The PDK used here is IHP SG13G2 with a modified .lib file: the timing, capacitance and power values were changed, while the .lef, .gds and wire RC files are unchanged. All results below are for the modified .lib, and differ from what the original PDK gives.

`src/rtl/fp_add_front_end_if.sv`:
```
// fp_add_front_end_if: operand/result bundle for the binary32 adder front end.
//   master modport: drives in_valid/A/B, receives the registered results.
//   slave modport : receives in_valid/A/B, drives out_valid, exponent_out,
//                   aligned_result, carry_out, aligned_sign and the two
//                   aligned mantissas.
interface fp_add_front_end_if #(
  parameter int EXP_W = 8,
  parameter int MAN_W = 23
);
  logic                   in_valid;
  logic [EXP_W+MAN_W:0]   A;
  logic [EXP_W+MAN_W:0]   B;
  logic                   out_valid;
  logic [EXP_W-1:0]       exponent_out;
  logic [MAN_W:0]         aligned_result;
  logic                   carry_out;
  logic                   aligned_sign;
  logic [MAN_W:0]         aligned_mantissa_a;
  logic [MAN_W:0]         aligned_mantissa_b;

  modport master (
    output in_valid, A, B,
    input  out_valid, exponent_out, aligned_result, carry_out, aligned_sign,
           aligned_mantissa_a, aligned_mantissa_b
  );

  modport slave (
    input  in_valid, A, B,
    output out_valid, exponent_out, aligned_result, carry_out, aligned_sign,
           aligned_mantissa_a, aligned_mantissa_b
  );
endinterface

```
`src/rtl/fp_add_front_end.sv`:
```
// fp_add_front_end: field masking, exponent alignment and signed mantissa
// add/subtract for binary32 addition, in a 2-stage pipeline.
//   clk   : rising-edge clock
//   reset : synchronous active-high reset, clears both stages
//   bus   : slave side of fp_add_front_end_if (operands in, aligned results out)
// Stage 1 registers the aligned mantissas, signs and common exponent; stage 2
// registers the add/subtract result. Outputs hold while no valid op advances.
module fp_add_front_end #(
  parameter int EXP_W = 8,
  parameter int MAN_W = 23
) (
  input  logic                  clk,
  input  logic                  reset,
  fp_add_front_end_if.slave     bus
);

  localparam int M_W  = MAN_W + 1;
  localparam int OP_W = 1 + EXP_W + MAN_W;

  // Right shift that flushes to zero once every mantissa bit is shifted out;
  // no guard/round/sticky bits are kept.
  function automatic logic [M_W-1:0] align_shift(input logic [M_W-1:0] m,
                                                 input logic [EXP_W-1:0] d);
    if (d >= EXP_W'(M_W)) begin
      return '0;
    end else begin
      return m >> d;
    end
  endfunction

  // Stage-1 combinational signals
  logic             sign_a_s, sign_b_s;
  logic [EXP_W-1:0] exp_a_s, exp_b_s, exp_max_s;
  logic [M_W-1:0]   man_a_s, man_b_s, al_a_s, al_b_s;

  // Stage-1 registers
  logic             s1_valid_d, s1_valid_q;
  logic             s1_sign_a_d, s1_sign_a_q, s1_sign_b_d, s1_sign_b_q;
  logic [EXP_W-1:0] s1_exp_d, s1_exp_q;
  logic [M_W-1:0]   s1_ma_d, s1_ma_q, s1_mb_d, s1_mb_q;

  // Stage-2 (output) registers
  logic             out_valid_d, out_valid_q;
  logic [EXP_W-1:0] exp_out_d, exp_out_q;
  logic [M_W-1:0]   result_d, result_q;
  logic             carry_d, carry_q;
  logic             sign_d, sign_q;
  logic [M_W-1:0]   out_ma_d, out_ma_q, out_mb_d, out_mb_q;

  // Stage-2 combinational ALU
  logic [M_W:0]     alu_s;
  logic             alu_sign_s;

  // Field masking and exponent alignment; equal exponents select A.
  always_comb begin
    sign_a_s = bus.A[OP_W-1];
    sign_b_s = bus.B[OP_W-1];
    exp_a_s  = bus.A[OP_W-2 -: EXP_W];
    exp_b_s  = bus.B[OP_W-2 -: EXP_W];
    // Hidden bit is 1 for any nonzero exponent, including all-ones.
    man_a_s  = {(exp_a_s != '0), bus.A[MAN_W-1:0]};
    man_b_s  = {(exp_b_s != '0), bus.B[MAN_W-1:0]};
    if (exp_a_s >= exp_b_s) begin
      exp_max_s = exp_a_s;
      al_a_s    = man_a_s;
      al_b_s    = align_shift(man_b_s, exp_a_s - exp_b_s);
    end else begin
      exp_max_s = exp_b_s;
      al_a_s    = align_shift(man_a_s, exp_b_s - exp_a_s);
      al_b_s    = man_b_s;
    end
  end

  // Stage-1 next state: capture on in_valid, otherwise hold data and drop valid.
  always_comb begin
    s1_valid_d  = bus.in_valid;
    s1_sign_a_d = s1_sign_a_q;
    s1_sign_b_d = s1_sign_b_q;
    s1_exp_d    = s1_exp_q;
    s1_ma_d     = s1_ma_q;
    s1_mb_d     = s1_mb_q;
    if (bus.in_valid) begin
      s1_sign_a_d = sign_a_s;
      s1_sign_b_d = sign_b_s;
      s1_exp_d    = exp_max_s;
      s1_ma_d     = al_a_s;
      s1_mb_d     = al_b_s;
    end else begin
      s1_valid_d  = 1'b0;
    end
  end

  // Signed-magnitude add/subtract; cancellation and ties take A's sign.
  always_comb begin
    alu_s      = '0;
    alu_sign_s = s1_sign_a_q;
    if (s1_sign_a_q == s1_sign_b_q) begin
      alu_s      = {1'b0, s1_ma_q} + {1'b0, s1_mb_q};
      alu_sign_s = s1_sign_a_q;
    end else if (s1_ma_q > s1_mb_q) begin
      alu_s      = {1'b0, s1_ma_q - s1_mb_q};
      alu_sign_s = s1_sign_a_q;
    end else if (s1_mb_q > s1_ma_q) begin
      alu_s      = {1'b0, s1_mb_q - s1_ma_q};
      alu_sign_s = s1_sign_b_q;
    end else begin
      alu_s      = '0;
      alu_sign_s = s1_sign_a_q;
    end
  end

  // Stage-2 next state: outputs update only when a valid op advances.
  always_comb begin
    out_valid_d = s1_valid_q;
    exp_out_d   = exp_out_q;
    result_d    = result_q;
    carry_d     = carry_q;
    sign_d      = sign_q;
    out_ma_d    = out_ma_q;
    out_mb_d    = out_mb_q;
    if (s1_valid_q) begin
      exp_out_d = s1_exp_q;
      result_d  = alu_s[M_W-1:0];
      carry_d   = alu_s[M_W];
      sign_d    = alu_sign_s;
      out_ma_d  = s1_ma_q;
      out_mb_d  = s1_mb_q;
    end else begin
      out_valid_d = 1'b0;
    end
  end

  // Pipeline registers with synchronous reset that discards ops in flight.
  always_ff @(posedge clk) begin
    if (reset) begin
      s1_valid_q  <= 1'b0;
      s1_sign_a_q <= 1'b0;
      s1_sign_b_q <= 1'b0;
      s1_exp_q    <= '0;
      s1_ma_q     <= '0;
      s1_mb_q     <= '0;
      out_valid_q <= 1'b0;
      exp_out_q   <= '0;
      result_q    <= '0;
      carry_q     <= 1'b0;
      sign_q      <= 1'b0;
      out_ma_q    <= '0;
      out_mb_q    <= '0;
    end else begin
      s1_valid_q  <= s1_valid_d;
      s1_sign_a_q <= s1_sign_a_d;
      s1_sign_b_q <= s1_sign_b_d;
      s1_exp_q    <= s1_exp_d;
      s1_ma_q     <= s1_ma_d;
      s1_mb_q     <= s1_mb_d;
      out_valid_q <= out_valid_d;
      exp_out_q   <= exp_out_d;
      result_q    <= result_d;
      carry_q     <= carry_d;
      sign_q      <= sign_d;
      out_ma_q    <= out_ma_d;
      out_mb_q    <= out_mb_d;
    end
  end

  assign bus.out_valid          = out_valid_q;
  assign bus.exponent_out       = exp_out_q;
  assign bus.aligned_result     = result_q;
  assign bus.carry_out          = carry_q;
  assign bus.aligned_sign       = sign_q;
  assign bus.aligned_mantissa_a = out_ma_q;
  assign bus.aligned_mantissa_b = out_mb_q;

endmodule

```
`src/flat_wrapper.sv`:
```
// flat-port wrapper written by rule: the top's interface ports become plain ports
module fp_add_front_end_flat 
#(
  parameter int EXP_W = 8,
  parameter int MAN_W = 23
)
  (clk, reset, bus_in_valid, bus_A, bus_B, bus_out_valid, bus_exponent_out, bus_aligned_result, bus_carry_out, bus_aligned_sign, bus_aligned_mantissa_a, bus_aligned_mantissa_b);
  fp_add_front_end_if #(.EXP_W(EXP_W), .MAN_W(MAN_W)) bus_i ();
  input  logic clk;
  input  logic reset;
  input wire logic [$bits(bus_i.in_valid)-1:0] bus_in_valid;
  input wire logic [$bits(bus_i.A)-1:0] bus_A;
  input wire logic [$bits(bus_i.B)-1:0] bus_B;
  output wire logic [$bits(bus_i.out_valid)-1:0] bus_out_valid;
  output wire logic [$bits(bus_i.exponent_out)-1:0] bus_exponent_out;
  output wire logic [$bits(bus_i.aligned_result)-1:0] bus_aligned_result;
  output wire logic [$bits(bus_i.carry_out)-1:0] bus_carry_out;
  output wire logic [$bits(bus_i.aligned_sign)-1:0] bus_aligned_sign;
  output wire logic [$bits(bus_i.aligned_mantissa_a)-1:0] bus_aligned_mantissa_a;
  output wire logic [$bits(bus_i.aligned_mantissa_b)-1:0] bus_aligned_mantissa_b;
  assign bus_i.in_valid = bus_in_valid;
  assign bus_i.A = bus_A;
  assign bus_i.B = bus_B;
  assign bus_out_valid = bus_i.out_valid;
  assign bus_exponent_out = bus_i.exponent_out;
  assign bus_aligned_result = bus_i.aligned_result;
  assign bus_carry_out = bus_i.carry_out;
  assign bus_aligned_sign = bus_i.aligned_sign;
  assign bus_aligned_mantissa_a = bus_i.aligned_mantissa_a;
  assign bus_aligned_mantissa_b = bus_i.aligned_mantissa_b;
  fp_add_front_end #(.EXP_W(EXP_W), .MAN_W(MAN_W)) u_core (.clk(clk), .reset(reset), .bus(bus_i));
endmodule
```
`config.mk`:
```
export PLATFORM = ihp-sg13g2
export DESIGN_NAME = fp_add_front_end_flat
export DESIGN_NICKNAME = d
export VERILOG_FILES = /design/src/rtl/fp_add_front_end_if.sv /design/src/rtl/fp_add_front_end.sv /design/src/flat_wrapper.sv
export SDC_FILE = /design/constraint.sdc
export NUM_CORES = 1
export LEC_CHECK = 0
export ABC_CLOCK_PERIOD_IN_PS = 4500
export BUFFER_PORTS_ARGS = -buffer_cell sg13g2_buf_2
export CAP_MARGIN = 0
export CORE_AREA = 18 18 214 217
export DETAILED_ROUTE_END_ITERATION = 16
export DIE_AREA = 0 0 232 235
export LIB_FILES = /design/modified/sg13g2_stdcell_typ_1p20V_25C.lib
export PLACE_DENSITY = 0.81
export SLEW_MARGIN = 25
export SYNTH_ARGS = -nofsm -noshare
export SYNTH_HDL_FRONTEND = slang
export SYNTH_SLANG_ARGS = --single-unit
export TNS_END_PERCENT = 1
```
`constraint.sdc`:
```
create_clock -name clk -period 4.5 [get_ports clk]
set_clock_uncertainty 0.2 [all_clocks]
set_input_delay 0.45 -clock clk [delete_from_list [all_inputs] [get_ports clk]]
set_output_delay 0.45 -clock clk [all_outputs]
set_load 0.02 [all_outputs]
```
`ihp-sg13g2_excerpts/config.mk`:
```
# Some lines of ihp-sg13g2/config.mk
# The design's config.mk overrides what is set with ?=.
export DONT_USE_CELLS += \
sg13g2_lgcp_1 \
sg13g2_sighold \
sg13g2_slgcp_1 \
sg13g2_dfrbp_2
export MIN_ROUTING_LAYER    ?= Metal2
export MAX_ROUTING_LAYER    ?= Metal5
```
`ihp-sg13g2_excerpts/tech.lef`:
```
# Some lines of ihp-sg13g2/lef/sg13g2_tech.lef
LAYER Metal1
  TYPE ROUTING ;
  DIRECTION HORIZONTAL ;
  PITCH 0.42 ;
  WIDTH 0.16 ;
END Metal1
LAYER Metal2
  TYPE ROUTING ;
  DIRECTION VERTICAL ;
  PITCH 0.48 ;
  WIDTH 0.20 ;
END Metal2
LAYER Metal3
  TYPE ROUTING ;
  DIRECTION HORIZONTAL ;
  PITCH 0.42 ;
  WIDTH 0.20 ;
END Metal3
LAYER Metal4
  TYPE ROUTING ;
  DIRECTION VERTICAL ;
  PITCH 0.48 ;
  WIDTH 0.20 ;
END Metal4
LAYER Metal5
  TYPE ROUTING ;
  DIRECTION HORIZONTAL ;
  PITCH 0.42 ;
  WIDTH 0.20 ;
END Metal5
# Some lines of ihp-sg13g2/lef/sg13g2_stdcell.lef
SITE CoreSite
  CLASS CORE ;
  SIZE 0.48 BY 3.78 ;
END CoreSite
```
`ihp-sg13g2_excerpts/setRC.tcl`:
```
# Some lines of ihp-sg13g2/setRC.tcl
# kohm/um and pF/um, for estimates until the routed wires are extracted.
set_layer_rc -layer Metal2 -resistance 2.53519E-03 -capacitance 1.69121E-04
set_layer_rc -layer Metal3 -resistance 1.54329E-03 -capacitance 1.82832E-04
set_layer_rc -layer Metal4 -resistance 6.31424E-04 -capacitance 1.66454E-04
set_layer_rc -layer Metal5 -resistance 6.84051E-04 -capacitance 8.57431E-05
set_wire_rc -signal -resistance 2.07259E-03 -capacitance 1.73072E-04
set_wire_rc -clock -resistance 2.48603E-03 -capacitance 1.44812E-04
```
`ihp-sg13g2_excerpts/modified/cells.lib`:
```
/* modified .lib: these are not the original PDK's values */
/* Excerpt of the modified library that the flow read. Cells: for some kinds of gate, the type with
   the most total area after synthesis of the first run. It also covers part of the worst setup path
   after layout of the first run. Some of that path's arcs have their delay table, with only the
   index points near the path's slews and loads. Of an arc's conditions, only those that set its
   delay on the path are kept. The other tables are samples, cut to their first index points. Other
   cells, attributes and tables are omitted. */
/* /design/modified/sg13g2_stdcell_typ_1p20V_25C.lib (modified) */
library (sg13g2_stdcell_typ_1p20V_25C) {
  delay_model : table_lookup;
  capacitive_load_unit (1,pf);
  leakage_power_unit : "1pW";
  time_unit : "1ns";
  voltage_unit : "1V";
  nom_voltage : 1.2;
  power_lut_template (POWER_7x7ds1) {
    variable_1 : input_transition_time;
    variable_2 : total_output_net_capacitance;
  }
  lu_table_template (TIMING_DELAY_7x7ds1) {
    variable_1 : input_net_transition;
    variable_2 : total_output_net_capacitance;
  }
  power_lut_template (passive_POWER_7x1ds1) {
    variable_1 : input_transition_time;
  }
  cell (sg13g2_a21oi_1) {
    area : 9.072;
    cell_leakage_power : 92.7264;
    pin (Y) {
      direction : "output";
      function : "!((A1*A2)+B1)";
    }
    pin (A1) {
      direction : "input";
      capacitance : 0.0030742;
    }
    pin (A2) {
      direction : "input";
      capacitance : 0.00311048;
    }
    pin (B1) {
      direction : "input";
      capacitance : 0.00293586;
    }
  }
  cell (sg13g2_a221oi_1) {
    area : 14.5152;
    pin (Y) {
      direction : "output";
      function : "!((A1*A2)+(B1*B2)+C1)";
      timing () {
        related_pin : "A2";
        timing_sense : negative_unate;
        timing_type : combinational;
        when : "(A1 * B1 * !B2 * !C1)";
        cell_rise (TIMING_DELAY_7x7ds1) {
          index_1 ("0.174, 0.3294");
          index_2 ("0.001, 0.0234");
          values ( \
            "0.157588, 0.347096", \
            "0.186211, 0.386451" \
          );
        }
      }
    }
    pin (A1) {
      direction : "input";
      capacitance : 0.00302588;
    }
    pin (A2) {
      direction : "input";
      capacitance : 0.00306252;
    }
    pin (B1) {
      direction : "input";
      capacitance : 0.00298302;
    }
    pin (B2) {
      direction : "input";
      capacitance : 0.003081;
    }
    pin (C1) {
      direction : "input";
      capacitance : 0.00291302;
    }
  }
  cell (sg13g2_and2_1) {
    area : 9.072;
    cell_leakage_power : 147.243;
    pin (X) {
      direction : "output";
      function : "(A*B)";
      timing () {
        related_pin : "A";
        timing_sense : positive_unate;
        timing_type : combinational;
        cell_rise (TIMING_DELAY_7x7ds1) {
          index_1 ("0.0966, 0.174, 0.3294, 0.6408");
          index_2 ("0.001, 0.0234");
          values ( \
            "0.0945477, 0.161515", \
            "0.114827, 0.182587", \
            "0.143487, 0.214048", \
            "0.181704, 0.259236" \
          );
        }
      }
    }
    pin (A) {
      direction : "input";
      capacitance : 0.00292394;
    }
    pin (B) {
      direction : "input";
      capacitance : 0.00291654;
    }
  }
  cell (sg13g2_buf_1) {
    area : 7.2576;
    cell_leakage_power : 94.8726;
    pin (X) {
      direction : "output";
      function : "A";
      timing () {
        related_pin : "A";
        timing_sense : positive_unate;
        timing_type : combinational;
        cell_rise (TIMING_DELAY_7x7ds1) {
          index_1 ("0.0186, 0.0966");
          index_2 ("0.001, 0.0234");
          values ( \
            "0.0402577, 0.0934052", \
            "0.0672092, 0.120875" \
          );
        }
      }
    }
    pin (A) {
      direction : "input";
      capacitance : 0.00219549;
    }
  }
  cell (sg13g2_dfrbpq_1) {
    area : 48.9888;
    cell_leakage_power : 536.042;
    pin (Q) {
      direction : "output";
      function : "IQ";
      timing () {
        related_pin : "CLK";
        timing_sense : non_unate;
        timing_type : rising_edge;
        cell_rise (TIMING_DELAY_7x7ds1) {
          index_1 ("0.0186, 0.0966, 0.174");
          index_2 ("0.0234, 0.039, 0.0648");
          values ( \
            "0.263652, 0.315198, 0.400723", \
            "0.309045, 0.360729, 0.445829", \
            "0.339448, 0.391118, 0.476205" \
          );
        }
      }
    }
    pin (CLK) {
      direction : "input";
      capacitance : 0.00282507;
      internal_power () {
        rise_power (passive_POWER_7x1ds1) {
          index_1 ("0.0186, 0.0966");
          values ( \
            "0.0119305, 0.0115133" \
          );
        }
      }
    }
    pin (D) {
      direction : "input";
      capacitance : 0.00144801;
    }
    pin (RESET_B) {
      direction : "input";
      capacitance : 0.00518839;
    }
    ff (IQ,IQN) {
      clear : "RESET_B'";
      clocked_on : "CLK";
      next_state : "D";
    }
  }
  cell (sg13g2_inv_1) {
    area : 5.4432;
    cell_leakage_power : 40.322;
    pin (Y) {
      direction : "output";
      function : "!(A)";
      timing () {
        related_pin : "A";
        timing_sense : negative_unate;
        timing_type : combinational;
        cell_rise (TIMING_DELAY_7x7ds1) {
          index_1 ("0.0186, 0.0966, 0.174");
          index_2 ("0.001, 0.0234");
          values ( \
            "0.0211816, 0.0874438", \
            "0.0410284, 0.1312", \
            "0.0509431, 0.165861" \
          );
        }
      }
    }
    pin (A) {
      direction : "input";
      capacitance : 0.00309685;
    }
  }
  cell (sg13g2_mux2_1) {
    area : 18.144;
    cell_leakage_power : 192.144;
    pin (X) {
      direction : "output";
      function : "(!S*A0)+(S*A1)";
      timing () {
        related_pin : "A0";
        timing_sense : positive_unate;
        timing_type : combinational;
        cell_rise (TIMING_DELAY_7x7ds1) {
          index_1 ("0.0186, 0.0966");
          index_2 ("0.001, 0.0234, 0.039");
          values ( \
            "0.0894269, 0.169364, 0.21961", \
            "0.129626, 0.209939, 0.260294" \
          );
        }
      }
      internal_power () {
        related_pin : "S";
        rise_power (POWER_7x7ds1) {
          index_1 ("0.0186, 0.0966, 0.174");
          index_2 ("0.001, 0.0234");
          values ( \
            "0.00816909, 0.00851163", \
            "0.00808689, 0.00841206", \
            "0.00805881, 0.00832026" \
          );
        }
      }
    }
    pin (A0) {
      direction : "input";
      capacitance : 0.00294738;
    }
    pin (A1) {
      direction : "input";
      capacitance : 0.00305769;
    }
    pin (S) {
      direction : "input";
      capacitance : 0.00535333;
    }
  }
  cell (sg13g2_nand2_1) {
    area : 7.2576;
    cell_leakage_power : 82.0581;
    pin (Y) {
      direction : "output";
      function : "!(A*B)";
      internal_power () {
        related_pin : "B";
        rise_power (POWER_7x7ds1) {
          index_1 ("0.0186, 0.0966");
          index_2 ("0.001, 0.0234");
          values ( \
            "0.00255114, 0.0027441", \
            "0.00235163, 0.00256606" \
          );
        }
      }
    }
    pin (A) {
      direction : "input";
      capacitance : 0.00352083;
    }
    pin (B) {
      direction : "input";
      capacitance : 0.00363331;
    }
  }
  cell (sg13g2_nand2_2) {
    area : 10.8864;
    pin (Y) {
      direction : "output";
      function : "!(A*B)";
      timing () {
        related_pin : "A";
        timing_sense : negative_unate;
        timing_type : combinational;
        cell_rise (TIMING_DELAY_7x7ds1) {
          index_1 ("0.0186, 0.0966, 0.174");
          index_2 ("0.001, 0.0468");
          values ( \
            "0.0249427, 0.105766", \
            "0.0475457, 0.157809", \
            "0.058467, 0.198815" \
          );
        }
      }
    }
    pin (A) {
      direction : "input";
      capacitance : 0.00682178;
    }
    pin (B) {
      direction : "input";
      capacitance : 0.00697002;
    }
  }
  cell (sg13g2_nor2_1) {
    area : 7.2576;
    cell_leakage_power : 63.0219;
    pin (Y) {
      direction : "output";
      function : "!(A+B)";
    }
    pin (A) {
      direction : "input";
      capacitance : 0.0040137;
    }
    pin (B) {
      direction : "input";
      capacitance : 0.00385316;
    }
  }
  cell (sg13g2_nor3_1) {
    area : 9.072;
    pin (Y) {
      direction : "output";
      function : "!(A+B+C)";
      timing () {
        related_pin : "C";
        timing_sense : negative_unate;
        timing_type : combinational;
        cell_rise (TIMING_DELAY_7x7ds1) {
          index_1 ("0.3294, 0.6408");
          index_2 ("0.001, 0.0234, 0.039");
          values ( \
            "0.171979, 0.540664, 0.744061", \
            "0.219862, 0.68147, 0.912669" \
          );
        }
      }
    }
    pin (A) {
      direction : "input";
      capacitance : 0.00397449;
    }
    pin (B) {
      direction : "input";
      capacitance : 0.00398938;
    }
    pin (C) {
      direction : "input";
      capacitance : 0.00382636;
    }
  }
  cell (sg13g2_o21ai_1) {
    area : 9.072;
    cell_leakage_power : 92.4472;
    pin (Y) {
      direction : "output";
      function : "!((A1+A2)*B1)";
      timing () {
        related_pin : "B1";
        timing_sense : negative_unate;
        timing_type : combinational;
        when : "(!A1 * A2)";
        cell_fall (TIMING_DELAY_7x7ds1) {
          index_1 ("0.0186, 0.0966");
          index_2 ("0.001, 0.0234");
          values ( \
            "0.0232047, 0.09532", \
            "0.0390022, 0.125328" \
          );
        }
      }
    }
    pin (A1) {
      direction : "input";
      capacitance : 0.00357384;
    }
    pin (A2) {
      direction : "input";
      capacitance : 0.00354104;
    }
    pin (B1) {
      direction : "input";
      capacitance : 0.00340221;
    }
  }
  cell (sg13g2_or2_1) {
    area : 9.072;
    cell_leakage_power : 75.8307;
    pin (X) {
      direction : "output";
      function : "(A+B)";
      timing () {
        related_pin : "A";
        timing_sense : positive_unate;
        timing_type : combinational;
        cell_rise (TIMING_DELAY_7x7ds1) {
          index_1 ("0.0186, 0.0966");
          index_2 ("0.001, 0.0234, 0.039");
          values ( \
            "0.072713, 0.15782, 0.213848", \
            "0.120654, 0.206436, 0.262533" \
          );
        }
      }
    }
    pin (A) {
      direction : "input";
      capacitance : 0.00308594;
    }
    pin (B) {
      direction : "input";
      capacitance : 0.0028714;
    }
  }
  cell (sg13g2_tiehi) {
    area : 7.2576;
    cell_leakage_power : 48.1949;
    pin (L_HI) {
      direction : "output";
      function : "1";
    }
  }
  cell (sg13g2_xnor2_1) {
    area : 14.5152;
    cell_leakage_power : 192.819;
    pin (Y) {
      direction : "output";
      function : "!(A^B)";
    }
    pin (A) {
      direction : "input";
      capacitance : 0.00584666;
    }
    pin (B) {
      direction : "input";
      capacitance : 0.00529184;
    }
  }
  cell (sg13g2_xor2_1) {
    area : 14.5152;
    pin (X) {
      direction : "output";
      function : "(A^B)";
      timing () {
        related_pin : "B";
        timing_sense : positive_unate;
        timing_type : combinational;
        when : "!A";
        cell_rise (TIMING_DELAY_7x7ds1) {
          index_1 ("0.0966, 0.174, 0.3294");
          index_2 ("0.001, 0.0234");
          values ( \
            "0.112547, 0.251046", \
            "0.135116, 0.273696", \
            "0.168438, 0.307359" \
          );
        }
      }
    }
    pin (A) {
      direction : "input";
      capacitance : 0.00597508;
    }
    pin (B) {
      direction : "input";
      capacitance : 0.00534103;
    }
  }
}
```
# results with the modified .lib
### Word level (Yosys, flattened, before mapping)

Cells that the tools add are included.
W data, S select, Z words.

| word-level totals | value |
|---|---|
| register bits | 142 |
| bits in latches | 0 |
| RAM bits | 0 |
| ROM bits | 0 |
| bits of input ports | 67 |
| logic and storage cells | 41 |
| memories | 0 |

| cells by class | value |
|---|---|
| add/subtract/negate cells | 5 |
| multipliers | 0 |
| div/mod/pow operators | 0 |
| order comparisons | 5 |
| equality and inequality tests | 1 |
| shifts and indexed selects | 2 |
| muxes and demuxes | 13 |
| bitwise operators | 0 |
| reductions and logical operators | 2 |

Operators with widths:

| cell | count |
|---|---|
| $mux W24 | 5 |
| $mux W25 | 2 |
| $gt A24 B24 Y1 | 2 |
| $shr A24 B8 Y24 | 2 |
| $sub A24 B24 Y24 | 2 |
| $add A24 B24 Y25 | 1 |
| $ge A8 B5 Y1 const B | 2 |
| $reduce_bool A8 Y1 | 2 |
| $sub A8 B8 Y8 | 2 |
| $ge A8 B8 Y1 | 1 |
| $mux W8 | 1 |
| $mux W1 | 5 |
| $eq A1 B1 Y1 | 1 |

### Depth between registers and ports, before layout

Gate-level depths: netlist of the first run.

| logic depth | value |
|---|---|
| depth in word-level cells | 4 |
| gate-level depth with buffers | 19 |
| mapped depth without buffers | 12 |

### Worst setup path before layout of the first run

No wires, ideal clock.

| path | value |
|---|---|
| path type | input-to-reg |
| start point | in bus_A[23] |
| end point | reg u_core.s1_ma_q[11] |
| arrival | 2295 ps |
| required time | 4138 ps |
| setup slack | 1843 ps |
| stages on the path | 16 |
| path buffers | 4 |
| cells stage by stage | buf_8 > nand2b_1 > buf_4 > a221oi_1 > nor3_2 > a21oi_2 > a221oi_1 > a221oi_1 > nand2b_1 > buf_8 > nand2_2 > nor3_2 > buf_8 > nor2b_2 > nand2_1 > a221oi_1 |

| between the ends | value |
|---|---|
| cells in the longest elaborated chain, start to end | 4 |
| elaborated cells between the ends (all ways) | 7 |

Ends and longest elaborated chain:

| element | line | RTL |
|---|---|---|
| start, declared | flat_wrapper.sv:12 | `input wire logic [$bits(bus_i.A)-1:0] bus_A;` |
| $sub A8 B8 Y8 or $reduce_bool A8 Y1 (tied branches) | fp_add_front_end.sv:69, fp_add_front_end.sv:61 |  |
| $shr A24 B8 Y24 or $ge A8 B5 Y1 (tied branches) | fp_add_front_end.sv:27, fp_add_front_end.sv:24 |  |
| $mux W24 | fp_add_front_end.sv:24 | `if (d >= EXP_W'(M_W)) begin` |
| $mux W24 * | fp_add_front_end.sv:63 | `if (exp_a_s >= exp_b_s) begin` |
| end signal, assigned | fp_add_front_end.sv:154 | `s1_ma_q <= s1_ma_d;` |
| end, declared | fp_add_front_end.sv:40 | `logic [M_W-1:0] s1_ma_d, s1_ma_q, s1_mb_d, s1_mb_q;` |

Every way passes the cells marked *; elsewhere a longest branch is shown, timed or not.
A chain may end at the register's enable or synchronous reset.

### Worst setup path after layout of the first run

| path | value |
|---|---|
| start point | reg u_core.s1_ma_q[15] |
| end point | reg u_core.result_q[2], in the netlist u_core.bus.aligned_result[2] |

| between the ends | value |
|---|---|
| cells in the longest elaborated chain, start to end | 4 |
| elaborated cells between the ends (all ways) | 5 |

Ends and longest elaborated chain:

| element | line | RTL |
|---|---|---|
| $gt A24 B24 Y1 | fp_add_front_end.sv:103 | `end else if (s1_mb_q > s1_ma_q) begin` |
| $mux W24 | fp_add_front_end.sv:103 |  |
| $mux W25 * | fp_add_front_end.sv:100 | `end else if (s1_ma_q > s1_mb_q) begin` |
| $mux W25 * | fp_add_front_end.sv:97 | `if (s1_sign_a_q == s1_sign_b_q) begin` |
| end signal, assigned | fp_add_front_end.sv:158 | `result_q <= result_d;` |
| end, declared | fp_add_front_end.sv:45 | `logic [M_W-1:0] result_d, result_q;` |

Marks and branches as above.

### Use of the excerpt's cells after synthesis of the first run

Cells by type:

| cell type | count | area of all instances (µm²) |
|---|---|---|
| dfrbpq_1 | 142 | 6956.4 |
| mux2_1 | 108 | 1959.6 |
| nand2_1 | 253 | 1836.2 |
| a21oi_1 | 189 | 1714.6 |
| o21ai_1 | 174 | 1578.5 |
| buf_1 | 148 | 1074.1 |
| a221oi_1 | 58 | 841.9 |
| nor2_1 | 113 | 820.1 |
| xnor2_1 | 40 | 580.6 |
| and2_1 | 35 | 317.5 |
| nor3_1 | 35 | 317.5 |
| inv_1 | 56 | 304.8 |
| xor2_1 | 21 | 304.8 |
| or2_1 | 19 | 172.4 |
| nand2_2 | 3 | 32.7 |
| tiehi | 1 | 7.3 |
| other types (23) | 338 | 3885.8 |
| total | 1733 | 22704.8 |

### Worst setup path after layout of the first run, arc by arc

With extracted wires. A load is pins plus wire; the timer also models wire resistance, so a delay can differ from the table's value at that load.

| launch | value |
|---|---|
| path type | reg-to-reg |
| launch clock arrival | 0.2852 ns |

Arcs:

| cell type | pins | edge in and out | input wire delay (ns) | slew at the input (ns) | fanout | output load (pF) | cell delay (ns) | arrival at the output (ns) |
|---|---|---|---|---|---|---|---|---|
| dfrbpq_1 | CLK to Q | rise to rise | 0.0000 | 0.0209 | 8 | 0.0427 | 0.3285 | 0.6137 |
| xnor2_1 | B to Y | rise to rise | 0.0005 | 0.2117 | 8 | 0.0442 | 0.4111 | 1.0253 |
| nand3_1 | A to Y | rise to fall | 0.0008 | 0.4131 | 4 | 0.0239 | 0.4134 | 1.4396 |
| nor3_1 | C to Y | fall to rise | 0.0003 | 0.3320 | 2 | 0.0082 | 0.2919 | 1.7318 |
| and2_1 | A to X | rise to rise | 0.0000 | 0.2649 | 4 | 0.0158 | 0.1774 | 1.9092 |
| o21ai_1 | B1 to Y | rise to fall | 0.0001 | 0.0761 | 3 | 0.0165 | 0.0919 | 2.0012 |
| nand2_2 | A to Y | fall to rise | 0.0002 | 0.1164 | 4 | 0.0176 | 0.0929 | 2.0944 |
| a221oi_1 | A2 to Y | rise to fall | 0.0001 | 0.0853 | 4 | 0.0222 | 0.1687 | 2.2631 |
| nor2_1 | A to Y | fall to rise | 0.0003 | 0.1554 | 8 | 0.0595 | 0.6235 | 2.8869 |
| nor2_2 | A to Y | rise to fall | 0.0003 | 0.7171 | 5 | 0.0262 | 0.3424 | 3.2296 |
| a221oi_1 | A2 to Y | fall to rise | 0.0002 | 0.2530 | 1 | 0.0069 | 0.2235 | 3.4532 |
| xor2_1 | B to X | rise to rise | 0.0001 | 0.1506 | 1 | 0.0044 | 0.1491 | 3.6024 |
| a21oi_1 | A2 to Y | rise to fall | 0.0000 | 0.0782 | 1 | 0.0025 | 0.0675 | 3.6700 |

| at the end point | value |
|---|---|
| arrival | 3.6700 ns |
| required time | 4.4422 ns |
| setup slack | 0.7722 ns |

# results with the modified .lib
==> impl_metrics.json, run 1 <==
{
  "h-tree-depth": 5,
  "worst_path_most_repeated_cell": "a221oi_1",
  "port_buffers": 149,
  "tightestPinTransition_ns": 0.808,
  "cts-buffers-inserted": 49,
  "synth_area_per_cell_um2": 13.1,
  "mappedNetlistArea_um2": 22700,
  "root_buffer": "buf_8",
  "clk_latency_ns": 0.29,
  "die_w_um": 232,
  "drt-pass1-iter-count": 7,
  "yosysMostFrequentCell": "nand2_1",
  "detailed_place_hpwl_mm": 47.0,
  "grt_pass1_vias": 12700,
  "rsz0062_at_grt": "false",
  "yosysWarnings": 1,
  "synth_cell_type_count": 39,
  "max_cap_violations": 0,
  "slew_headroom_pct": 67.8,
  "crit_fanout": 8,
  "wl_mm": 57.4,
  "ys.flop_type": "dfrbpq_1",
  "crit_buf_inv": 0,
  "holdBufCountCts": 0,
  "num_io_pins": 150,
  "crit_path_max_incr_delay_ns": 0.62,
  "grt_max_degree": 17,
  "critPathKind": "reg -> reg",
  "layout_worst_path_cycle_share_pct": 82.8,
  "cts_tree": "done",
  "post_route_cells_drive_above_1_share_pct": 10.7,
  "diodes": 0,
  "die_height_um": 235,
  "peakVddDrop_uv": 3980,
  "grt_first_pass_wirelength_mm": 87.0,
  "finalMaxSlewViolations": 0,
  "drt_iter0_markers": 1236,
  "clkSinkCount": 142,
  "clkTransAtPathRegs_ns": 0.02,
  "final_nets": 2078,
  "core-area_um2": 38400,
  "vias": 13500,
  "synthTopCellsByArea": "dfrbpq_1, mux2_1, nand2_1",
  "path_cells": "xnor2_1, nand3_1, nor3_1, and2_1, o21ai_1, nand2_2, a221oi_1, nor2_1, nor2_2, a221oi_1, xor2_1, a21oi_1",
  "setup_viol": 0,
  "antenna_found_initial": 0,
  "vias_per_cell": 6.67,
  "gp_routability_congestion": 0.561,
  "setup_tns_ns": 0,
  "hold_viol": 0,
  "drv_fanout": 1,
  "yosysSeqAreaShare_pct": 30.6,
  "syn2layout_area_growth_pct": 14.0,
  "power.density_nw_per_um2": 190,
  "drc": 0,
  "power.leakage_nw": 775,
  "cts.repair.resized": 0,
  "grt_overflow": 0,
  "critPathLaunchType": "flop",
  "ant_nets": 0,
  "crit_required_ns": 4.44,
  "post-cts-setup-buffer-count": 0,
  "nWellTaps": 0,
  "p_total_mw": 4.92,
  "fmax_ghz": 0.268,
  "yosysTopAreaCell": "dfrbpq_1",
  "hold_class": "reg -> reg",
  "violations": "fanout limit",
  "grt.total_usage_pct": 13.6,
  "cp_slowest_cell": "nor2_1",
  "fin_crit_ns": 3.73,
  "start_util_pct": 59.1,
  "fin_cells": 2023,
  "dieArea_um2": 54500,
  "outcome": "finished, violations left",
  "critical_path_arrival_ns": 3.67,
  "ys_ff_latch": 142,
  "setup_slack_ns": 0.772,
  "yosysTopAreaCellShare_pct": 30.6,
  "postSynthCellCount": 1733,
  "path_delay_family": "simple AND/OR/NAND/NOR gates",
  "synthTopCellsByCount": "nand2_1, a21oi_1, o21ai_1",
  "wl_per_cell_um": 28.4,
  "dp_cells": 1960,
  "r2r_slack_ns": 0.77,
  "cp-end-kind": "flop",
  "clockBufferDepth": 3,
  "dp_slack_ns": 0.911,
  "rows": 52
}
[placed cells by master, fill, tap and decap left out, drive strengths merged, types with 35 or more instances in the layout]
cell	synthesis	final
a21oi	191	191
a221oi	58	58
a22oi	65	65
and2	35	35
buf	205	340
dfrbpq	142	142
inv	56	70
mux2	108	108
nand2	256	256
nand2b	46	46
nand3	47	47
nor2	116	116
nor2b	39	39
nor3	38	38
o21ai	174	174
tiehi	1	142
xnor2	40	40
[power breakdown]
group	switching (mW)	internal (mW)	total, mW
clock network	0.481	1.32	1.80
registers	0.0505	1.94	1.99
logic	0.674	0.448	1.12
total	1.21	3.71	4.92
[worst min-delay path: cells and delay by family (launching register included)]
family	cells	cell delay, ns
AOI/OAI and AO/OA	1	0.03
and+or+nand+nor	1	0.05
DFF	1	0.21
[layout make-up]
| cell class | instances | area [um2] |
|---|---|---|
| clock buffers | 49 | 1500 |
| clock inverters | 14 | 76.2 |
| fillers | 2036 | 12500 |
| inverters | 56 | 305 |
| multi-input cells | 1329 | 13600 |
| flip-flops and latches | 142 | 6960 |
| tie cells | 142 | 1030 |
| repair buffers | 291 | 2380 |
[metrics by stage]
step | util (%) | hold slack [ns] | cell area (um2)
3_3_place_gp | 63.3 | 0.119 | 24300
5_1_grt | 67.4 | 0.121 | 25900
3_5_place_dp | 63.3 | 0.119 | 24300
2_1_floorplan | - | 0.131 | 23700
4_1_cts | 67.4 | 0.107 | 25900
6_report | 67.4 | 0.123 | 25900
[registers in the layout (all words and copies together) (netlist names)]
name,flops
u_core.s1_sign_a_q,1
u_core.bus.aligned_result,24
u_core.s1_ma_q,24
u_core.bus.aligned_mantissa_a,24
u_core.s1_sign_b_q,1
u_core.bus.aligned_mantissa_b,24
u_core.s1_exp_q,8
u_core.s1_mb_q,24
u_core.bus.exponent_out,8
u_core.s1_valid_q,1
u_core.bus.out_valid,1
u_core.bus.aligned_sign,1
u_core.bus.carry_out,1
[routing by layer]
metal	part of all wire (%)	wire, um	global-route usage (%)	up-vias
Metal4	9.3	5360	0.890	20
Metal1	-	-	-	6534
Metal2	47	26800	34.1	6136
Metal5	0.29	166	0	-
Metal3	44	25100	21.0	799
[logic make-up after synthesis]
logic type | Yosys count | share of synthesized area [%]
mux | 115 | 9.81
buf+inv | 261 | 9.28
xor+xnor | 61 | 3.90
compound gates | 504 | 22.3
flops | 142 | 30.6
simple gates | 649 | 24.0
other cells | 1 | 0.0320
[worst paths after layout]
path,start,to,cells past startpoint
worst min-delay path,u_core.bus.aligned_result[22]$_SDFFE_PP0P_,u_core.bus.aligned_result[22]$_SDFFE_PP0P_,2
worst max-delay path,u_core.s1_ma_q[15]$_SDFFE_PP0P_,u_core.bus.aligned_result[2]$_SDFFE_PP0P_,12
worst min register to register,u_core.bus.aligned_result[22]$_SDFFE_PP0P_,u_core.bus.aligned_result[22]$_SDFFE_PP0P_,2
worst max register to register,u_core.s1_ma_q[15]$_SDFFE_PP0P_,u_core.bus.aligned_result[2]$_SDFFE_PP0P_,12
No activity file was read; power rests on OpenSTA's default activity.
==> inputs of run 2 (changes only) <==
Settings changed: ABC_AREA from default to 1, ABC_CLOCK_PERIOD_IN_PS 4500 to 3640, CORE_AREA 18 18 214 217 to 18 18 207 210, DIE_AREA 0 0 232 235 to 0 0 225 228, PLACE_DENSITY 0.81 to 0.82.
Clock period 4.5 ns to 3.64 ns, I/O delays scaled along.
# results with the modified .lib
==> run 2 against run 1 <==
  * The run still ends with fanout limit unresolved
  * Global-route usage is 0.18 points higher
  * First-iteration DRC count is 7.0% higher
  * Largest cell class unchanged
  * Cell count is 4.9% higher
  * Synthesized area is 7.1% lower
  * Largest power group unchanged
  * Final area is 2.9% lower
==> impl_metrics.json, run 2 <==
{
  "outcome": "finished, violations left",
  "violations": "fanout limit",
  "place_area_um2": 23600,
  "dieArea_um2": 51300,
  "finalMaxSlewViolations": 0,
  "mostFrequentLayoutCell": "o21ai_1",
  "grt_first_pass_wirelength_mm": 82.6,
  "mostFrequentLayoutCells": "o21ai_1, a21oi_1, inv_1",
  "clkSinkCount": 142,
  "hold_class": "in -> reg",
  "setup_tns_ns": 0,
  "ant_nets": 0,
  "num_io_pins": 150,
  "synthTopCellsByArea": "dfrbpq_1, o21ai_1, a21oi_1",
  "yosysTopAreaCell": "dfrbpq_1",
  "critical_path_arrival_ns": 3.37,
  "grt_max_degree": 17,
  "drt-pass1-iter-count": 5,
  "slew_headroom_pct": 81.7,
  "postSynthCellCount": 1749,
  "worst_path_most_repeated_cell": "o21ai_1",
  "drc": 0,
  "swShare_pct": 26.3,
  "gp_routability_congestion": 0.572,
  "max_cap_violations": 0,
  "critPathKind": "reg -> reg",
  "peakVddDrop_uv": 7430,
  "vias_per_cell": 6.28,
  "yosysSeqAreaShare_pct": 33.0,
  "ys_ff_latch": 142,
  "setup_viol": 0,
  "hold_viol": 0,
  "synthSimpleGateAreaFrac_pct": 17.8,
  "antenna_found_initial": 0,
  "synthMuxAreaShare_pct": 1.29,
  "r2r-start": "u_core.s1_mb_q[4]$_SDFFE_PP0P_",
  "reg2regPathDepth": 26,
  "nWellTaps": 0,
  "post-cts-setup-buffer-count": 0,
  "grt_overflow": 0,
  "final_cell_area_um2": 25100,
  "diodes": 0,
  "synth_cell_type_count": 34,
  "wl_per_cell_um": 25.5,
  "grt_pass1_vias": 12700,
  "cts.repair.resized": 0,
  "start_util_pct": 59.2,
  "cp-end-kind": "flop",
  "fin_crit_ns": 3.43,
  "p_int_mw": 4.60,
  "drt_iter0_markers": 1323,
  "vias": 13300,
  "holdBufCountCts": 0,
  "p_clk_share_pct": 35.3,
  "layout_worst_path_cycle_share_pct": 94.1,
  "synth_compound_area_share_pct": 31.7,
  "power.density_nw_per_um2": 248,
  "grt.total_usage_pct": 13.8,
  "cts-buffers-inserted": 49,
  "crit_fanout": 4,
  "port_buffers": 149,
  "critPathLaunchType": "flop",
  "clk_latency_ns": 0.29,
  "synth_comb_area_leader": "compound AO/OA/AOI/OAI gates",
  "final_nets": 2178,
  "r2r_end": "u_core.bus.carry_out$_SDFFE_PP0P_",
  "yosysTopAreaCellShare_pct": 33.0,
  "clockBufferDepth": 3,
  "fmax_ghz": 0.292,
  "tightestPinTransition_ns": 0.459,
  "yosysWarnings": 1,
  "wl_mm": 54.2,
  "rows": 50,
  "root_buffer": "buf_8",
  "synthTopCellsByCount": "o21ai_1, a21oi_1, inv_1",
  "rsz0062_at_grt": "false",
  "die_w_um": 225,
  "crit_required_ns": 3.58,
  "core-area_um2": 35700,
  "post_route_cells_drive_above_1_share_pct": 12.7,
  "synth_area_per_cell_um2": 12.1,
  "drv_fanout": 1,
  "detailed_place_hpwl_mm": 44.8,
  "syn2layout_area_growth_pct": 19.2,
  "hold_path_end": "u_core.s1_sign_b_q$_SDFFE_PP0P_",
  "yosysMostFrequentCell": "o21ai_1",
  "seqPwrFrac_pct": 39.8,
  "power_frac_comb_pct": 24.9,
  "r2r_slack_ns": 0.21,
  "crit_path_max_incr_delay_ns": 0.31,
  "switching_power_mw": 1.64,
  "power.leakage_nw": 672,
  "cp-startpoint": "u_core.s1_mb_q[4]$_SDFFE_PP0P_",
  "h-tree-depth": 5,
  "holdCritStartpoint": "bus_B[31]",
  "cts_tree": "done",
  "ys.flop_type": "dfrbpq_1",
  "cp_slowest_cell": "dfrbpq_1",
  "min_path_cells": 3,
  "clkTransAtPathRegs_ns": 0.02,
  "die_height_um": 228,
  "synth_xor_area_share_pct": 5.30,
  "mappedNetlistArea_um2": 21100
}
[run 2: cell types whose count changed in the layout (fill, tap and decap cells not counted), moves of 58 or more]
cell / delta
inv_1: +152
o21ai_1: +136
mux2_1: -93
a21oi_1: +75
nand2_1: -63
nor2_1: +58
[run 2: how the worst max path moves through the flow]
stage                                            endpoint  cells past startpoint  slack [ns]
2_1_floorplan           u_core.bus.carry_out$_SDFFE_PP0P_                     27        0.63
3_3_place_gp            u_core.bus.carry_out$_SDFFE_PP0P_                     26        0.36
3_5_place_dp               u_core.s1_mb_q[7]$_SDFFE_PP0P_                     20        0.25
4_1_cts                 u_core.bus.carry_out$_SDFFE_PP0P_                     26        0.24
5_1_grt        u_core.bus.aligned_result[23]$_SDFFE_PP0P_                     25       0.004
6_report                u_core.bus.carry_out$_SDFFE_PP0P_                     26        0.21
[run 2: per-stage QoR]
step	total power, mW	hold slack, ns	util, %	setup slack [ns]	std cells
4_1_cts	6.22	0.0361	70.5	0.244	2123
5_1_grt	6.49	0.0298	70.5	0.00441	2123
3_3_place_gp	3.98	0.124	66.1	0.361	2060
2_1_floorplan	3.60	0.109	-	0.630	1890
6_report	6.25	0.0480	70.5	0.215	2123
3_5_place_dp	4.01	0.127	66.1	0.254	2060
[run 2: critical path: cells and delay by family, from the launching register on]
| family | cells | cell delay [ns] |
|---|---|---|
| compound gates | 20 | 2.06 |
| buf+inv | 2 | 0.22 |
| flops | 1 | 0.31 |
| simple gates | 4 | 0.49 |
[run 2: cell type report]
cell class | instances | area, um2
Sequential cell | 142 | 6960
Tie cell | 142 | 1030
Fill cell | 1807 | 10500
Inverter | 235 | 1370
Multi-Input combinational cell | 1252 | 11800
Clock buffer | 49 | 1500
Timing Repair Buffer | 289 | 2380
Clock inverter | 14 | 76.2
[run 2: logic make-up (layout without fill, tap and decap cells)]
family / count (synthesis) / after routing
compound gates: 682 / 682
buf+inv: 354 / 587
other cells: 1 / 142
simple gates: 478 / 478
xor+xnor: 77 / 77
mux: 15 / 15
flops: 142 / 142
[run 2: routing by layer]
| layer | wire length (um) | up-vias | global-route usage (%) |
|---|---|---|---|
| Metal1 | - | 6588 | - |
| Metal2 | 25500 | 6077 | 34.2 |
| Metal3 | 24100 | 660 | 21.8 |
| Metal4 | 4470 | 17 | 0.512 |
| Metal5 | 143 | - | 0 |
[run 2: power groups by stage]
stage	sequential (mW)	combinational (mW)	clock [mW]
finish	2.49	1.56	2.20
global route	2.49	1.70	2.30
CTS	2.49	1.52	2.21
detailed placement	2.50	1.51	0
global placement	2.50	1.48	0
floorplan	2.52	1.08	0
==> inputs of run 3 (changes only) <==
Settings changed: RECOVER_POWER from default to 100.
# results with the modified .lib
==> run 3 against run 2 <==
  * The run still ends with fanout limit unresolved
  * Count of clock-buffer cells in the layout stayed put
  * Final area shrank 0.74%
  * Die area did not move
  * Critical path type unchanged
==> impl_metrics.json, run 3 (synthesized netlist as in run 2, its figures left out) <==
{
  "violations": "fanout limit",
  "path_delay_family": "compound AO/OA/AOI/OAI gates",
  "ant_nets": 0,
  "power_frac_comb_pct": 24.7,
  "wl_mm": 54.0,
  "setup_tns_ns": 0,
  "peakVddDrop_uv": 6610,
  "fin_crit_ns": 3.41,
  "critPathLaunchType": "flop",
  "drt-pass1-iter-count": 5,
  "setup_viol": 0,
  "whs_ns": 0.0459,
  "critPathKind": "reg -> reg",
  "antenna_found_initial": 0,
  "post-cts-setup-buffer-count": 0,
  "cp_slowest_cell": "dfrbpq_1",
  "mostFrequentLayoutCell": "o21ai_1",
  "grt.total_usage_pct": 13.8,
  "max_cap_violations": 0,
  "die_w_um": 225,
  "dp_cells": 2060,
  "tightestPinTransition_ns": 0.466,
  "root_buffer": "buf_8",
  "r2r_end": "u_core.bus.carry_out$_SDFFE_PP0P_",
  "post_route_cells_drive_above_1_share_pct": 8.24,
  "detailed_place_hpwl_mm": 44.8,
  "slew_headroom_pct": 81.4,
  "dp_slack_ns": 0.254,
  "reg2regPathDepth": 26,
  "hold_viol": 0,
  "layout_worst_path_cycle_share_pct": 93.8,
  "min_path_cells": 3,
  "dieArea_um2": 51300,
  "fin_cells": 2123,
  "power.leakage_nw": 670,
  "final_nets": 2178,
  "holdCritStartpoint": "bus_B[31]",
  "worst_path_most_repeated_cell": "o21ai_1",
  "hold_path_end": "u_core.s1_sign_b_q$_SDFFE_PP0P_",
  "crit_path_max_incr_delay_ns": 0.31,
  "drc": 0,
  "drv_fanout": 1,
  "crit_buf_inv": 2,
  "drt_iter0_markers": 1391,
  "mostFrequentLayoutCells": "o21ai_1, a21oi_1, inv_1",
  "clkSinkCount": 142,
  "start_util_pct": 59.2,
  "rsz0062_at_grt": "false",
  "port_buffers": 149,
  "power.density_nw_per_um2": 249,
  "seqPwrFrac_pct": 39.9,
  "setup_slack_ns": 0.227,
  "clockBufferDepth": 3,
  "core-area_um2": 35700,
  "holdBufCountCts": 0,
  "clkTransAtPathRegs_ns": 0.02,
  "wl_per_cell_um": 25.4,
  "die_height_um": 228,
  "gp_routability_congestion": 0.572,
  "grt_overflow": 0,
  "critical_path_arrival_ns": 3.36,
  "grt_first_pass_wirelength_mm": 82.6,
  "crit_required_ns": 3.58,
  "fmax_ghz": 0.293,
  "vias_per_cell": 6.26,
  "cts-buffers-inserted": 49,
  "p_int_mw": 4.59,
  "hold_class": "in -> reg",
  "r2r_slack_ns": 0.23,
  "p_clk_share_pct": 35.4,
  "grt_max_degree": 17,
  "diodes": 0,
  "finalMaxSlewViolations": 0,
  "grt_pass1_vias": 12700,
  "cts_tree": "done",
  "rows": 50,
  "cp-end-kind": "flop",
  "clk_latency_ns": 0.29,
  "r2r-start": "u_core.s1_mb_q[4]$_SDFFE_PP0P_",
  "syn2layout_area_growth_pct": 18.3,
  "p_total_mw": 6.23,
  "num_io_pins": 150,
  "swShare_pct": 26.3,
  "switching_power_mw": 1.64,
  "vias": 13300,
  "nWellTaps": 0,
  "outcome": "finished, violations left",
  "h-tree-depth": 5,
  "crit_fanout": 4
}
[run 3: through the flow]
stage	cell area [um2]	util [%]
finish	25000	70.0
global route	25000	70.0
CTS	25100	70.5
detailed placement	23600	66.1
global placement	23600	66.1
floorplan	22100	-
[run 3: layout make-up]
class                      count  area [um2]
clock buffer                  49        1500
clock inverter                14        76.2
fill                        1859       10700
inverter                     235        1360
multi-input combinational   1252       11800
sequential                   142        6960
tie                          142        1030
timing repair buffer         289        2220
[run 3: worst max path at each step]
stage / startpoint / endpoint / slack [ns] / depth (start not counted)
floorplan: u_core.s1_ma_q[3]$_SDFFE_PP0P_ / u_core.bus.carry_out$_SDFFE_PP0P_ / 0.63 / 27
global placement: u_core.s1_mb_q[0]$_SDFFE_PP0P_ / u_core.bus.carry_out$_SDFFE_PP0P_ / 0.36 / 26
detailed placement: bus_B[25] / u_core.s1_mb_q[7]$_SDFFE_PP0P_ / 0.25 / 20
CTS: u_core.s1_mb_q[0]$_SDFFE_PP0P_ / u_core.bus.carry_out$_SDFFE_PP0P_ / 0.24 / 26
global route: u_core.s1_mb_q[4]$_SDFFE_PP0P_ / u_core.bus.aligned_result[21]$_SDFFE_PP0P_ / 0.003 / 24
finish: u_core.s1_mb_q[4]$_SDFFE_PP0P_ / u_core.bus.carry_out$_SDFFE_PP0P_ / 0.23 / 26
[run 3: layer usage]
| metal | GRT usage, % | routed length [um] | up-vias |
|---|---|---|---|
| Metal2 | 34.2 | 25700 | 6054 |
| Metal3 | 21.8 | 24200 | 646 |
| Metal1 | - | - | 6582 |
| Metal4 | 0.512 | 4110 | 4 |
| Metal5 | 0 | 13 | - |
[run 3: worst reg2reg max path, delay by kind of cell, from the launching register on]
kind	cells	stage delay (ns)
AOI/OAI and AO/OA	20	2.06
buffers and inverters	2	0.22
DFF	1	0.31
and+or+nand+nor	4	0.49
[run 3: power by group through the flow]
stage	sequential, mW	clock, mW	combinational (mW)
2_1_floorplan	2.52	0	1.08
4_1_cts	2.49	2.21	1.52
5_1_grt	2.49	2.30	1.67
6_report	2.49	2.20	1.54
3_5_place_dp	2.50	0	1.51
3_3_place_gp	2.50	0	1.48
[run 3: repair_timing]
| item | 4_1_cts | 5_1_grt |
|---|---|---|
| endpoints found under the hold margin | 0 | 0 |
| endpoints found under the setup margin | 0 | 3 |
| resized for setup | 0 | 2 |
